## config.mk

```make
export PLATFORM = asap7
export DESIGN_NAME = serial_adder
export DESIGN_NICKNAME = d
export VERILOG_FILES = /design/src/rtl/serial_adder.sv
export SDC_FILE = /design/constraint.sdc
export NUM_CORES = 1
export LEC_CHECK = 0
export ABC_AREA = 1
export BUFFER_PORTS_ARGS = -buffer_cell BUFx2_ASAP7_75t_R
export CAP_MARGIN = 15
export CORE_UTILIZATION = 54
export CORNER = TC
export CTS_CLUSTER_DIAMETER = 50
export CTS_CLUSTER_SIZE = 8
export DETAILED_ROUTE_END_ITERATION = 8
export HOLD_SLACK_MARGIN = 15.0
export PLACE_DENSITY = 0.81
export SYNTH_ARGS = -nofsm -noshare
export SYNTH_HDL_FRONTEND = slang
export SYNTH_HIERARCHICAL = 1
export SYNTH_MINIMUM_KEEP_SIZE = 0
export SYNTH_SLANG_ARGS = --single-unit
```

## constraint.sdc

```tcl
# times in ps, capacitances in fF
create_clock -name clk -period 220 [get_ports clk]
set_input_delay 22 -clock clk [delete_from_list [all_inputs] [get_ports clk]]
set_output_delay 22 -clock clk [all_outputs]
set_load 3 [all_outputs]
```

## src/rtl/serial_adder.sv

```systemverilog
// Bit-serial WIDTH-bit adder, LSB first, one bit per clock, valid/ready on both sides.
// Define SERIAL_ADDER_SUB_EN to add the `sub` port for (a - b) mod 2^WIDTH.
module serial_adder #(
  parameter int WIDTH = 8
) (
  input  logic             clk,
  input  logic             rst,
  input  logic             in_valid,
  output logic             in_ready,
  input  logic [WIDTH-1:0] a,
  input  logic [WIDTH-1:0] b,
`ifdef SERIAL_ADDER_SUB_EN
  input  logic             sub,
`endif
  output logic             out_valid,
  input  logic             out_ready,
  output logic [WIDTH-1:0] sum,
  output logic             cout
);

  localparam int CNT_W = $clog2(WIDTH) + 1;
  localparam logic [CNT_W-1:0] LAST_BIT = CNT_W'(WIDTH - 1);

  typedef enum logic [1:0] {IDLE, RUN, DONE} state_t;

  state_t           state;
  logic [WIDTH-1:0] a_sr;
  logic [WIDTH-1:0] b_sr;
  logic [WIDTH-1:0] sum_r;
  logic             carry;
  logic [CNT_W-1:0] cnt;
  logic             sub_r;

  logic b_bit;
  logic s0;
  logic c0;
  logic s1;
  logic c1;

`ifndef SERIAL_ADDER_SUB_EN
  assign sub_r = 1'b0;
`endif

  // Subtraction is a + ~b + 1: invert B on entry, carry seeded with 1 at accept.
  assign b_bit = b_sr[0] ^ sub_r;

  half_adder u_ha0 (.x(a_sr[0]), .y(b_bit), .s(s0), .c(c0));
  half_adder u_ha1 (.x(s0),      .y(carry), .s(s1), .c(c1));

  always_ff @(posedge clk) begin
    if (rst) begin
      state <= IDLE;
      sum_r <= '0;
      carry <= 1'b0;
      cnt   <= '0;
    end else begin
      case (state)
        IDLE: begin
          if (in_valid) begin
            a_sr  <= a;
            b_sr  <= b;
`ifdef SERIAL_ADDER_SUB_EN
            sub_r <= sub;
            carry <= sub;
`else
            carry <= 1'b0;
`endif
            cnt   <= '0;
            state <= RUN;
          end
        end
        RUN: begin
          sum_r <= {s1, sum_r[WIDTH-1:1]};
          a_sr  <= a_sr >> 1;
          b_sr  <= b_sr >> 1;
          carry <= c0 | c1;
          cnt   <= cnt + 1'b1;
          if (cnt == LAST_BIT) state <= DONE;
        end
        DONE: begin
          if (out_ready) state <= IDLE;
        end
        default: state <= IDLE;
      endcase
    end
  end

  // Handshake flags decode registered state only; no input-to-output path.
  assign in_ready  = (state == IDLE);
  assign out_valid = (state == DONE);
  assign sum       = sum_r;
  assign cout      = carry;

endmodule

module half_adder (
  input  logic x,
  input  logic y,
  output logic s,
  output logic c
);
  assign s = x ^ y;
  assign c = x & y;
endmodule

```

# Word-level counts from Yosys, hierarchy flattened
# Cells that the tools add are included.
# totals
wordCells	36
in_bits	20
reg_bits	31
# op_classes
eq_ne	6
add_sub_neg	1
n_bitwise	6
n_reduce_logical	5
muxes	12
# op_table
cell	n
$pmux W8 S2	2
$mux W8	2
$pmux W4 S2	1
$mux W2	3
$pmux W2 S3	1
$reduce_and A3 Y1	2
$add A4 B1 Y4 const B	1
$eq A4 B3 Y1 const B	1
$mux W4	1
$ne A2 B2 Y1 const B	2
$and A1 B1 Y1	2
$eq A2 B1 Y1 const B	1
$eq A2 B2 Y1 const B	1
$logic_not A2 Y1	1
$ne A2 B1 Y1 const B	1
$pmux W1 S2	1
$reduce_and A2 Y1	1
$reduce_bool A2 Y1	1
$xor A1 B1 Y1	2
$mux W1	1
$not A1 Y1	1
$or A1 B1 Y1	1

# Depth between registers and ports, before layout
# Gate-level depths: netlist of run 1.
# depth
depth_word	4
mapped_depth	6

# By module
# Netlist of run 1, hierarchy kept.
# modules_own_cells
mod	cells_per_inst	area_each_um2	seq_area_each_um2	instances
serial_adder	188	24.042	9.040	1
half_adder	2	0.262	0.000	2

# Least setup slack after synthesis of run 1
# Ideal clock, no wire load.
# synth_timing
path_type	reg2reg
startpoint	register state[1]
endpoint	register sum_r[1] (netlist: sum[1])
path_buffers	1
period_less_slack_ps	199.1
t_required_ps	201.3
path_stages_with_launch	6
arrival_time_ps	180.4
slack_ps	20.9
path_cell_list	DFFHQNx1 > INVx4 > NOR2x2 > BUFx4f > OA21x2 > OA21x2
# synth_between
elab_chain_len	1
# synth_lines
element	line_no	source
start, declared	26	state_t state;
start signal, assigned	52	state <= IDLE;
start signal, assigned	69	state <= RUN;
start signal, assigned	78	if (cnt == LAST_BIT) state <= DONE;
$eq A2 B1 Y1	57	case (state)
end signal, assigned	73	sum_r <= {s1, sum_r[WIDTH-1:1]};
end, declared	29	logic [WIDTH-1:0] sum_r;
# No other way between the ends.
# A chain may end at the register's enable or synchronous reset.

# Worst setup path after layout of run 1
# layout_timing
startpoint	register state[0]
endpoint	register a_sr[4]
# layout_between
elab_chain_len	3
word_cells_on_any_way	6
# layout_lines
element	line_no	source
$eq A2 B1 Y1 or $logic_not A2 Y1 (tied branches)	57	
$reduce_bool A2 Y1 (no source line) or $ne A2 B2 Y1 (tied branches)	--	
$reduce_and A3 Y1 (no source line)	--	
end signal, assigned	74	a_sr <= a_sr >> 1;
end, declared	27	logic [WIDTH-1:0] a_sr;
# Several ways; a longest one is shown, not always the timed one.

==> impl_metrics.py, run 1 <==
metrics = {
    "die": {
        "core_area_sq_um": 43.4,
        "start_util_pct": 56.6,
        "ioPinCount": 31,
        "die-area_sq_um": 76.5,
        "num_rows": 24,
        "die_x_um": 8.74,
        "die_h_um": 8.74,
    },
    "critical_path": {
        "worstPathCellList": "BUFx6f -> INVx3 -> OA21x2 -> NAND2x2 -> OAI21x1",
        "cp.required_ps": 255,
        "cp-end-kind": "flip-flop",
        "cp.arrival_ps": 251,
        "cp-start-kind": "flip-flop",
        "critical_path_class": "flip-flop to flip-flop",
        "crit_path_top_delay_cell": "DFFHQNx1",
        "crit_path_max_fanout": 14,
        "slowest_delay_ps": 71,
    },
    "place": {
        "pre_cts_slack_ps": 18.4,
        "place.gp.congestion": 0.482,
        "numPortBuffers": 30,
        "place_hpwl_um": 277,
    },
    "yosys": {
        "synth_most_common_cell": "OAI21x1",
        "async_flop_share_pct": 0,
        "synthTopCellsByCount": "OAI21x1, INVx1, DFFHQNx1, NAND2x1, OA21x2",
        "synth_cells": 192,
        "yosys_register_bits": 31,
        "yosysTopAreaCell": "DFFHQNx1",
        "syn_nets": 212,
        "yosysSeqAreaShare_pct": 36.8,
        "synth_ff_type": "DFFHQNx1",
        "synth_cell_types": 21,
        "syn_area_sq_um": 24.6,
        "ys_warn_count": 34,
        "synth_top_area_share_pct": 36.8,
        "synthTopCellsByArea": "DFFHQNx1, OAI21x1, NAND2x1",
        "syn_avg_cell_area_sq_um": 0.128,
    },
    "global_route": {
        "gr-total-overflow": 0,
        "grt_pass1_vias": 1749,
        "grt_start_max_net_pins": 22,
        "grt_util_all_layers_pct": 7.10,
        "grt_pass1_wl_um": 706,
    },
    "sta": {
        "finalWorstSetupSlack_ps": 4.54,
        "slew_headroom_pct": 66.6,
        "tightest_slew_ps": 107,
        "setup_viol": 0,
        "period_share_pct": 97.9,
        "hold_viol_final": 0,
        "clock-skew-final_ps": 5.06,
        "timing.fmax_mhz": 4640,
        "drv_slew": 0,
        "period_needed_ps": 215,
        "finalSetupTns_ps": 0,
    },
    "status": {
        "outcome": "finished clean",
    },
    "detailed_routing": {
        "wl_m2_um": 156,
        "m3_length_um": 214,
        "dr.pass1.iters": 4,
        "drt-initial-drc-count": 31,
        "drc_errors": 0,
        "viasPerCell": 5.66,
        "drt-total-wl_um": 421,
        "wl_per_cell_um": 1.33,
        "m4WireLength_um": 30,
        "num_vias": 1788,
        "top_layer_used": "M5",
        "antenna_left": 0,
    },
    "power_and_ir_drop": {
        "pwr-share-clk_pct": 23.7,
        "p_leak_nw": 26.8,
        "irDropWorstVdd_mv": 3.58,
        "comb_power_share_pct": 29.7,
        "p_sw_share_pct": 31.7,
        "pwr-share-seq_pct": 46.6,
        "switching_power_uw": 143,
        "power_uw": 450,
        "power_density_mw_per_mm2": 14300,
        "p_int_uw": 307,
    },
    "finish": {
        "area_growth_pct": 27.8,
        "diodes": 0,
        "drive_gt1_share_pct": 43.3,
        "finalNetCount": 288,
    },
    "cts": {
        "tritoncts": "done",
        "cts-root-buf": "BUFx2",
        "clk_latency_ps": 51,
        "clk_path_buf_depth": 2,
        "cts_made_buffers": 5,
        "clk_pin_slew_ps": 31,
        "cts.sinks": 31,
        "htreeDepth": 2,
    },
    "flow_run": {
        "cap_violations": 0,
    },
    "hold_path": {
        "hold_class": "input pin to flip-flop",
    },
}
## power by group through the flow
stage          sequential, mW  clock, mW  combinational, mW
3_5_place_dp            0.217          0              0.119
3_3_place_gp            0.216          0              0.118
2_1_floorplan           0.215          0              0.106
5_1_grt                 0.211      0.110              0.140
4_1_cts                 0.209      0.106              0.131
6_report                0.209      0.106              0.134
## metrics by stage
step,hold WS (ps),instance area (sq um),util (%),cells
after floorplan,29.9,24.6,-,192
after global placement,48.1,27.4,63.2,268
after detailed placement,48.4,27.4,63.2,268
after CTS,15.1,31.1,71.7,315
after global routing,20.4,31.4,72.3,316
final,22.6,31.4,72.3,316
## repair_timing
item	CTS	global route
hold buffers	38	1
endpoints found under the setup margin	1	1
pin swaps	0	7
gates resized for setup	0	6
setup buffers	2	0
hold endpoints to repair	20	1
## flip-flops by register name, summed over array words and instances (netlist names)
register	count
cout	1
sum	8
b_sr	8
state	2
a_sr	8
cnt	4
## final cells by class
cell class	instances	area, sq um
fill	223	12.0
inverter	36	1.68
tap	48	1.40
timing repair buffer	79	6.33
clock buffer	7	0.685
sequential	31	9.04
multi-input combinational	115	12.3
## cells by family after synthesis
kind of cell | Yosys count | synth area share, %
flops | 31 | 36.8
buf+inv | 46 | 13.5
xor+xnor | 2 | 1.42
compound gates | 77 | 34.8
simple gates | 36 | 13.4
## final timing paths
path | from | endpoint | slack, ps | cells after the start
worst max-delay path | state[0] | a_sr[4] | 5 | 5
worst min-delay path | b[4] | b_sr[4] | 23 | 5
worst max register to register | state[0] | a_sr[4] | 5 | 5
worst min register to register | b_sr[1] | b_sr[0] | 63 | 3
## critical path: cells and delay by family, from the launching register on
kind | cells | cell delay, ps
AO/OA/AOI/OAI | 2 | 52
buffers and inverters | 2 | 39
AND/OR/NAND/NOR | 1 | 34
flip-flops | 1 | 71
## metal layers
layer / track usage (%) / vias up
M2: 13.7 / 935
M6: 0 / 0
M4: 2.57 / 22
M7: 0 / -
M5: 3.25 / 0
M1: - / 761
M3: 15.0 / 70
## placed cells by master, fill, tap and decap left out
master / count
BUFx2: 73
OAI21x1: 45
INVx1: 32
DFFHQNx1: 31
NAND2x1: 25
OA21x2: 20
AOI21x1: 7
BUFx3: 6
AO21x1: 4
BUFx6f: 4
NOR2x1: 3
NAND2x2: 2
INVx2: 2
OR4x1: 2
AND2x2: 2
XOR2x1: 2
INVx3: 1
INVx4: 1
NOR2x2: 1
AO21x2: 1
OR3x1: 1
BUFx10: 1
BUFx4f: 1
BUFx12f: 1
(Power assumes the default switching activity.)
==> run 2: changes to the inputs <==
- ABC_AREA: 1 -> not set
- PLACE_DENSITY: 0.81 -> not set
- PLACE_DENSITY_LB_ADDON: not set -> 0.25
==> impl_metrics.py, run 2 <==
metrics = {
    "global_route": {
        "grt_pass1_wl_um": 672,
        "grt_util_all_layers_pct": 7.70,
        "grt_start_max_net_pins": 22,
        "gr-total-overflow": 0,
        "grt_pass1_vias": 1634,
    },
    "die": {
        "ioPinCount": 31,
        "die_h_um": 8.30,
        "num_rows": 23,
        "start_util_pct": 55.1,
        "core_area_sq_um": 38.9,
        "die-area_sq_um": 68.9,
        "die_x_um": 8.30,
    },
    "power_and_ir_drop": {
        "power_density_mw_per_mm2": 14300,
        "irDropWorstVdd_mv": 4.35,
        "p_leak_nw": 25.0,
    },
    "critical_path": {
        "rr_startpoint": "state[1]",
        "cp.required_ps": 258,
        "startpoint": "state[1]",
        "slowest_delay_ps": 67,
        "crit_path_max_fanout": 12,
        "cp.arrival_ps": 256,
        "timing.rr.end": "b_sr[3]",
        "worstPathCellList": "BUFx3 -> INVx3 -> BUFx6f -> OR3x1 -> OA211x2 -> AOI21x1",
        "cp-start-kind": "flip-flop",
        "crit_path_top_delay_cell": "DFFHQNx1",
        "cp-end-kind": "flip-flop",
        "critical_path_class": "flip-flop to flip-flop",
        "reg2reg_slack_ps": 2,
        "r2r_cells": 6,
    },
    "place": {
        "pre_cts_slack_ps": 5.38,
        "place_hpwl_um": 272,
        "dp.cells": 242,
        "place_area_sq_um": 24.7,
        "place.gp.congestion": 0.496,
        "numPortBuffers": 30,
    },
    "finish": {
        "finalInstanceArea_sq_um": 28.2,
        "finalNetCount": 257,
        "drive_gt1_share_pct": 49.2,
        "final_cell_mix": "BUFx2, DFFHQNx1, INVx1",
        "seqCellArea_sq_um": 9.04,
        "diodes": 0,
        "mostFrequentLayoutCell": "BUFx2",
        "area_growth_pct": 31.6,
        "instances_no_fill": 284,
        "n_fill_cell": 221,
        "multi_input_area_sq_um": 9.97,
    },
    "detailed_routing": {
        "dr.pass1.iters": 3,
        "antenna_left": 0,
        "drt-total-wl_um": 410,
        "wl_per_cell_um": 1.44,
        "viasPerCell": 5.94,
        "num_vias": 1688,
        "drc_errors": 0,
        "drt-initial-drc-count": 19,
    },
    "cts": {
        "clk_path_buf_depth": 2,
        "cts-root-buf": "BUFx2",
        "cts.sinks": 31,
        "cts_made_buffers": 5,
        "clk_latency_ps": 51,
        "tritoncts": "done",
        "htreeDepth": 2,
        "clk_pin_slew_ps": 30,
    },
    "sta": {
        "finalWorstSetupSlack_ps": 2.14,
        "setup_viol": 0,
        "drv_slew": 0,
        "rsz0062_at_grt": "true",
        "hold_viol_final": 0,
        "holdWs_ps": 22.9,
        "tightest_slew_ps": 61.1,
        "clock-skew-final_ps": 4.08,
        "period_needed_ps": 218,
        "slew_headroom_pct": 80.9,
        "timing.fmax_mhz": 4590,
        "period_share_pct": 99.0,
    },
    "yosys": {
        "synth_ff_type": "DFFHQNx1",
        "syn_avg_cell_area_sq_um": 0.127,
        "synthTopCellsByArea": "DFFHQNx1, OA211x2, AOI21x1",
        "synth_cells": 169,
        "synth_cell_types": 20,
        "ys_warn_count": 34,
        "synth_most_common_cell": "DFFHQNx1",
        "yosysTopAreaCell": "DFFHQNx1",
        "synth_top_area_share_pct": 42.2,
        "yosysSeqAreaShare_pct": 42.2,
        "syn_nets": 189,
        "synthTopCellsByCount": "DFFHQNx1, INVx1, OA211x2, OR3x1, AOI21x1",
        "async_flop_share_pct": 0,
        "yosys_register_bits": 31,
        "syn_area_sq_um": 21.4,
    },
    "status": {
        "outcome": "finished clean",
    },
    "hold_path": {
        "whs_endpoint": "b_sr[7]",
        "hp-start": "in_valid",
        "hold_class": "input pin to flip-flop",
        "hold_depth": 4,
    },
    "flow_run": {
        "cap_violations": 0,
    },
}
run 2: worst max path at each step:
stage                end  slack [ps]  cells after the start
3_5_place_dp     a_sr[1]           5                      3
3_3_place_gp     b_sr[3]           9                      3
5_1_grt          b_sr[3]          -4                      6
2_1_floorplan    a_sr[0]          12                      5
4_1_cts        out_valid        0.02                      3
6_report         b_sr[3]           2                      6
run 2: what timing repair did:
action / CTS / global route
hold buffers: 24 / 1
pin swaps: 1 / 11
cloned: 0 / 1
endpoints found under the setup margin: 2 / 15
hold endpoints to repair: 19 / 1
gates resized for setup: 2 / 5
setup buffers: 4 / 4
run 2: cell type report:
cell class,count,area share (%)
Timing Repair Buffer,72,20.4
Inverter,31,5.07
Multi-Input combinational cell,96,35.4
Sequential cell,31,32.1
Clock buffer,8,2.38
Tap cell,46,4.76
run 2: where the power goes:
group	total (mW)	leakage [nW]	internal [mW]	switching [mW]
clock	0.100	0.682	0.0439	0.0563
combinational	0.0952	17.3	0.0521	0.0432
sequential	0.207	7.01	0.193	0.0131
total	0.402	25.0	0.289	0.113
run 2: through the flow:
step	TNS, ps	util [%]	power, mW
floorplan	0	-	0.281
global placement	0	63.5	0.297
detailed placement	0	63.5	0.298
CTS	0	70.9	0.400
global route	-38.8	72.5	0.414
finish	0	72.5	0.402
run 2: metal layers:
metal | wire (um) | GRT usage, %
M7 | 0 | 0
M6 | 0 | 0
M5 | 20 | 3.46
M4 | 32 | 3.29
M3 | 204 | 15.1
M2 | 153 | 15.9
run 2: kinds of logic after synthesis:
family                    count (synthesis)  synth area share [%]
AOI/OAI and AO/OA                        55                  28.6
buffers and inverters                    42                  11.3
and+or+nand+nor                          39                  16.3
DFF                                      31                  42.2
xor gates and xnor gates                  2                  1.63
run 2: critical path: cells and delay by family, from the launching register on:
kind,cells,cell delay [ps]
AO/OA/AOI/OAI,2,51
flip-flops,1,67
AND/OR/NAND/NOR,1,29
buffers and inverters,3,56
==> run 3: changes to the inputs <==
- ABC_AREA: not set -> 0
- CORE_UTILIZATION: 54 -> 50
- SYNTH_HIERARCHICAL: 1 -> not set
- SYNTH_MINIMUM_KEEP_SIZE: 0 -> not set
- clock period: 220 -> 194 ps (I/O delays scaled with it)
==> impl_metrics.py, run 3 <==
metrics = {
    "critical_path": {
        "cp.required_ps": 233,
        "worstPathCellList": "INVx2 -> BUFx3 -> OA21x2 -> BUFx3 -> NAND2x1 -> OA211x2",
        "slowest_delay_ps": 71,
        "reg2reg_slack_ps": -23,
        "crit_buf_inv": 3,
        "crit_path_max_fanout": 6,
        "critPathMostFrequentCell": "BUFx3",
        "cp.arrival_ps": 256,
        "cp-start-kind": "flip-flop",
        "critical_path_class": "flip-flop to flip-flop",
        "crit_path_top_delay_cell": "DFFHQNx1",
        "cp-end-kind": "flip-flop",
        "crit_family": "flip-flops",
    },
    "yosys": {
        "synth_cell_types": 22,
        "syn_nets": 185,
        "syn_area_sq_um": 21.0,
        "async_flop_share_pct": 0,
        "synth_ff_type": "DFFHQNx1",
        "synthTopCellsByArea": "DFFHQNx1, OA211x2, AOI21x1",
        "synth_top_area_share_pct": 43.1,
        "syn_avg_cell_area_sq_um": 0.128,
        "synth_most_common_cell": "DFFHQNx1",
        "ys_warn_count": 1,
        "yosysSeqAreaShare_pct": 43.1,
        "yosys_register_bits": 31,
        "synth_cells": 164,
        "synthTopCellsByCount": "DFFHQNx1, INVx1, OA211x2, OR3x1, AOI21x1",
        "yosysTopAreaCell": "DFFHQNx1",
    },
    "finish": {
        "finalNetCount": 258,
        "drive_gt1_share_pct": 50.8,
        "n_fill_cell": 224,
        "diodes": 0,
        "mostFrequentLayoutCell": "BUFx2",
        "final_cell_mix": "BUFx2, DFFHQNx1, INVx1",
        "area_growth_pct": 38.5,
        "instances_no_fill": 284,
    },
    "flow_run": {
        "cap_violations": 0,
    },
    "global_route": {
        "grt_use_m3_pct": 17.9,
        "grt_pass1_vias": 1708,
        "grt_pass1_wl_um": 731,
        "grtUsagem2_pct": 16.6,
        "gr-total-overflow": 0,
        "grt_util_all_layers_pct": 8.33,
        "use_m4_pct": 2.86,
        "grt_start_max_net_pins": 17,
        "busiest_layer": "M3",
    },
    "sta": {
        "finalWorstSetupSlack_ps": -22.7,
        "setup_viol": 27,
        "clock-skew-final_ps": 4.01,
        "timing.fmax_mhz": 4610,
        "rsz0062_at_grt": "true",
        "finalSetupTns_ps": -457,
        "tightest_slew_ps": 55.0,
        "drv_slew": 0,
        "period_needed_ps": 217,
        "period_share_pct": 112,
        "hold_viol_final": 0,
        "slew_headroom_pct": 82.8,
    },
    "power_and_ir_drop": {
        "comb_power_share_pct": 25.0,
        "irDropWorstVdd_mv": 5.25,
        "power_density_mw_per_mm2": 16000,
        "pwr-share-clk_pct": 24.3,
        "switching_power_uw": 130,
        "p_sw_share_pct": 28.1,
        "pwr-share-seq_pct": 50.7,
        "p_int_uw": 334,
        "p_leak_nw": 26.8,
    },
    "cts": {
        "clk_latency_ps": 50,
        "clk_path_buf_depth": 2,
        "cts-root-buf": "BUFx2",
        "cts.sinks": 31,
        "htreeDepth": 2,
        "tritoncts": "done",
        "cts_made_buffers": 5,
        "clk_pin_slew_ps": 29,
    },
    "hold_path": {
        "hold_class": "input pin to flip-flop",
    },
    "detailed_routing": {
        "drc_errors": 0,
        "antenna_left": 0,
        "drt-initial-drc-count": 21,
        "wl_per_cell_um": 1.58,
        "dr.pass1.iters": 4,
        "drt-total-wl_um": 450,
        "num_vias": 1720,
        "viasPerCell": 6.06,
    },
    "place": {
        "place.gp.congestion": 0.489,
        "numPortBuffers": 30,
        "dp.cells": 246,
        "place_hpwl_um": 309,
        "pre_cts_slack_ps": -12.6,
    },
    "status": {
        "violations": "negative setup slack",
        "outcome": "finished with violations",
    },
    "die": {
        "die_x_um": 8.48,
        "num_rows": 23,
        "core_area_sq_um": 39.9,
        "die_h_um": 8.48,
        "die-area_sq_um": 71.9,
        "ioPinCount": 31,
        "start_util_pct": 52.6,
    },
}
run 3: cell type report:
type / instances / area [sq um] / area share [%]
Clock buffer: 8 / 0.671 / 2.31
Timing Repair Buffer: 76 / 6.66 / 22.9
Sequential cell: 31 / 9.04 / 31.1
Tap cell: 46 / 1.34 / 4.62
Multi-Input combinational cell: 91 / 9.83 / 33.8
Inverter: 32 / 1.52 / 5.22
run 3: final timing paths:
path / start / end / depth (start not counted)
setup / recovery: state[0] / cnt[0] / 6
hold / removal: out_ready / state[1] / 5
setup reg to reg: state[0] / cnt[0] / 6
hold reg to reg: a_sr[1] / a_sr[1] / 1
run 3: metrics by stage:
step                power [mW]  utilization (%)  cell area, sq um  hold slack (ps)
floorplan                0.320                -              21.4             31.7
global placement         0.343             63.4              25.3             49.3
detailed placement       0.346             63.4              25.3             48.6
CTS                      0.461             71.6              28.6             15.3
global route             0.477             72.8              29.1             18.1
finish                   0.464             72.8              29.1             20.5
run 3: power by group through the flow:
stage	Sequential, mW	Combinational (mW)	Clock [mW]
after floorplan	0.242	0.0785	0
after global placement	0.242	0.101	0
after detailed placement	0.243	0.103	0
after CTS	0.235	0.112	0.114
after global routing	0.237	0.121	0.120
final	0.235	0.116	0.113
run 3: kinds of logic (layout without fill, tap and decap cells):
logic type,count (synthesis),after routing,synth area share (%)
flops,31,31,43.1
buf+inv,42,116,11.3
simple gates,37,37,16.2
fa+ha+maj,1,1,0.973
compound gates,53,53,28.4
run 3: routing by layer:
layer	wire length [um]	vias up
M1	-	699
M2	165	904
M3	230	90
M4	32	27
M5	22	0
M6	0	0
M7	0	-
run 3: timing repair:
action | 4_1_cts | 5_1_grt
pin swaps | 2 | 3
cloned | 1 | 0
hold endpoints to repair | 20 | 1
resized for setup | 11 | 5
setup buffers | 5 | 2
hold buffers | 21 | 1
setup endpoints to repair | 25 | 31
run 3: worst min-delay path, delay by kind of cell:
kind / cells / cell delay [ps]
compound gates: 1 / 9
buf+inv: 3 / 44
simple gates: 1 / 16
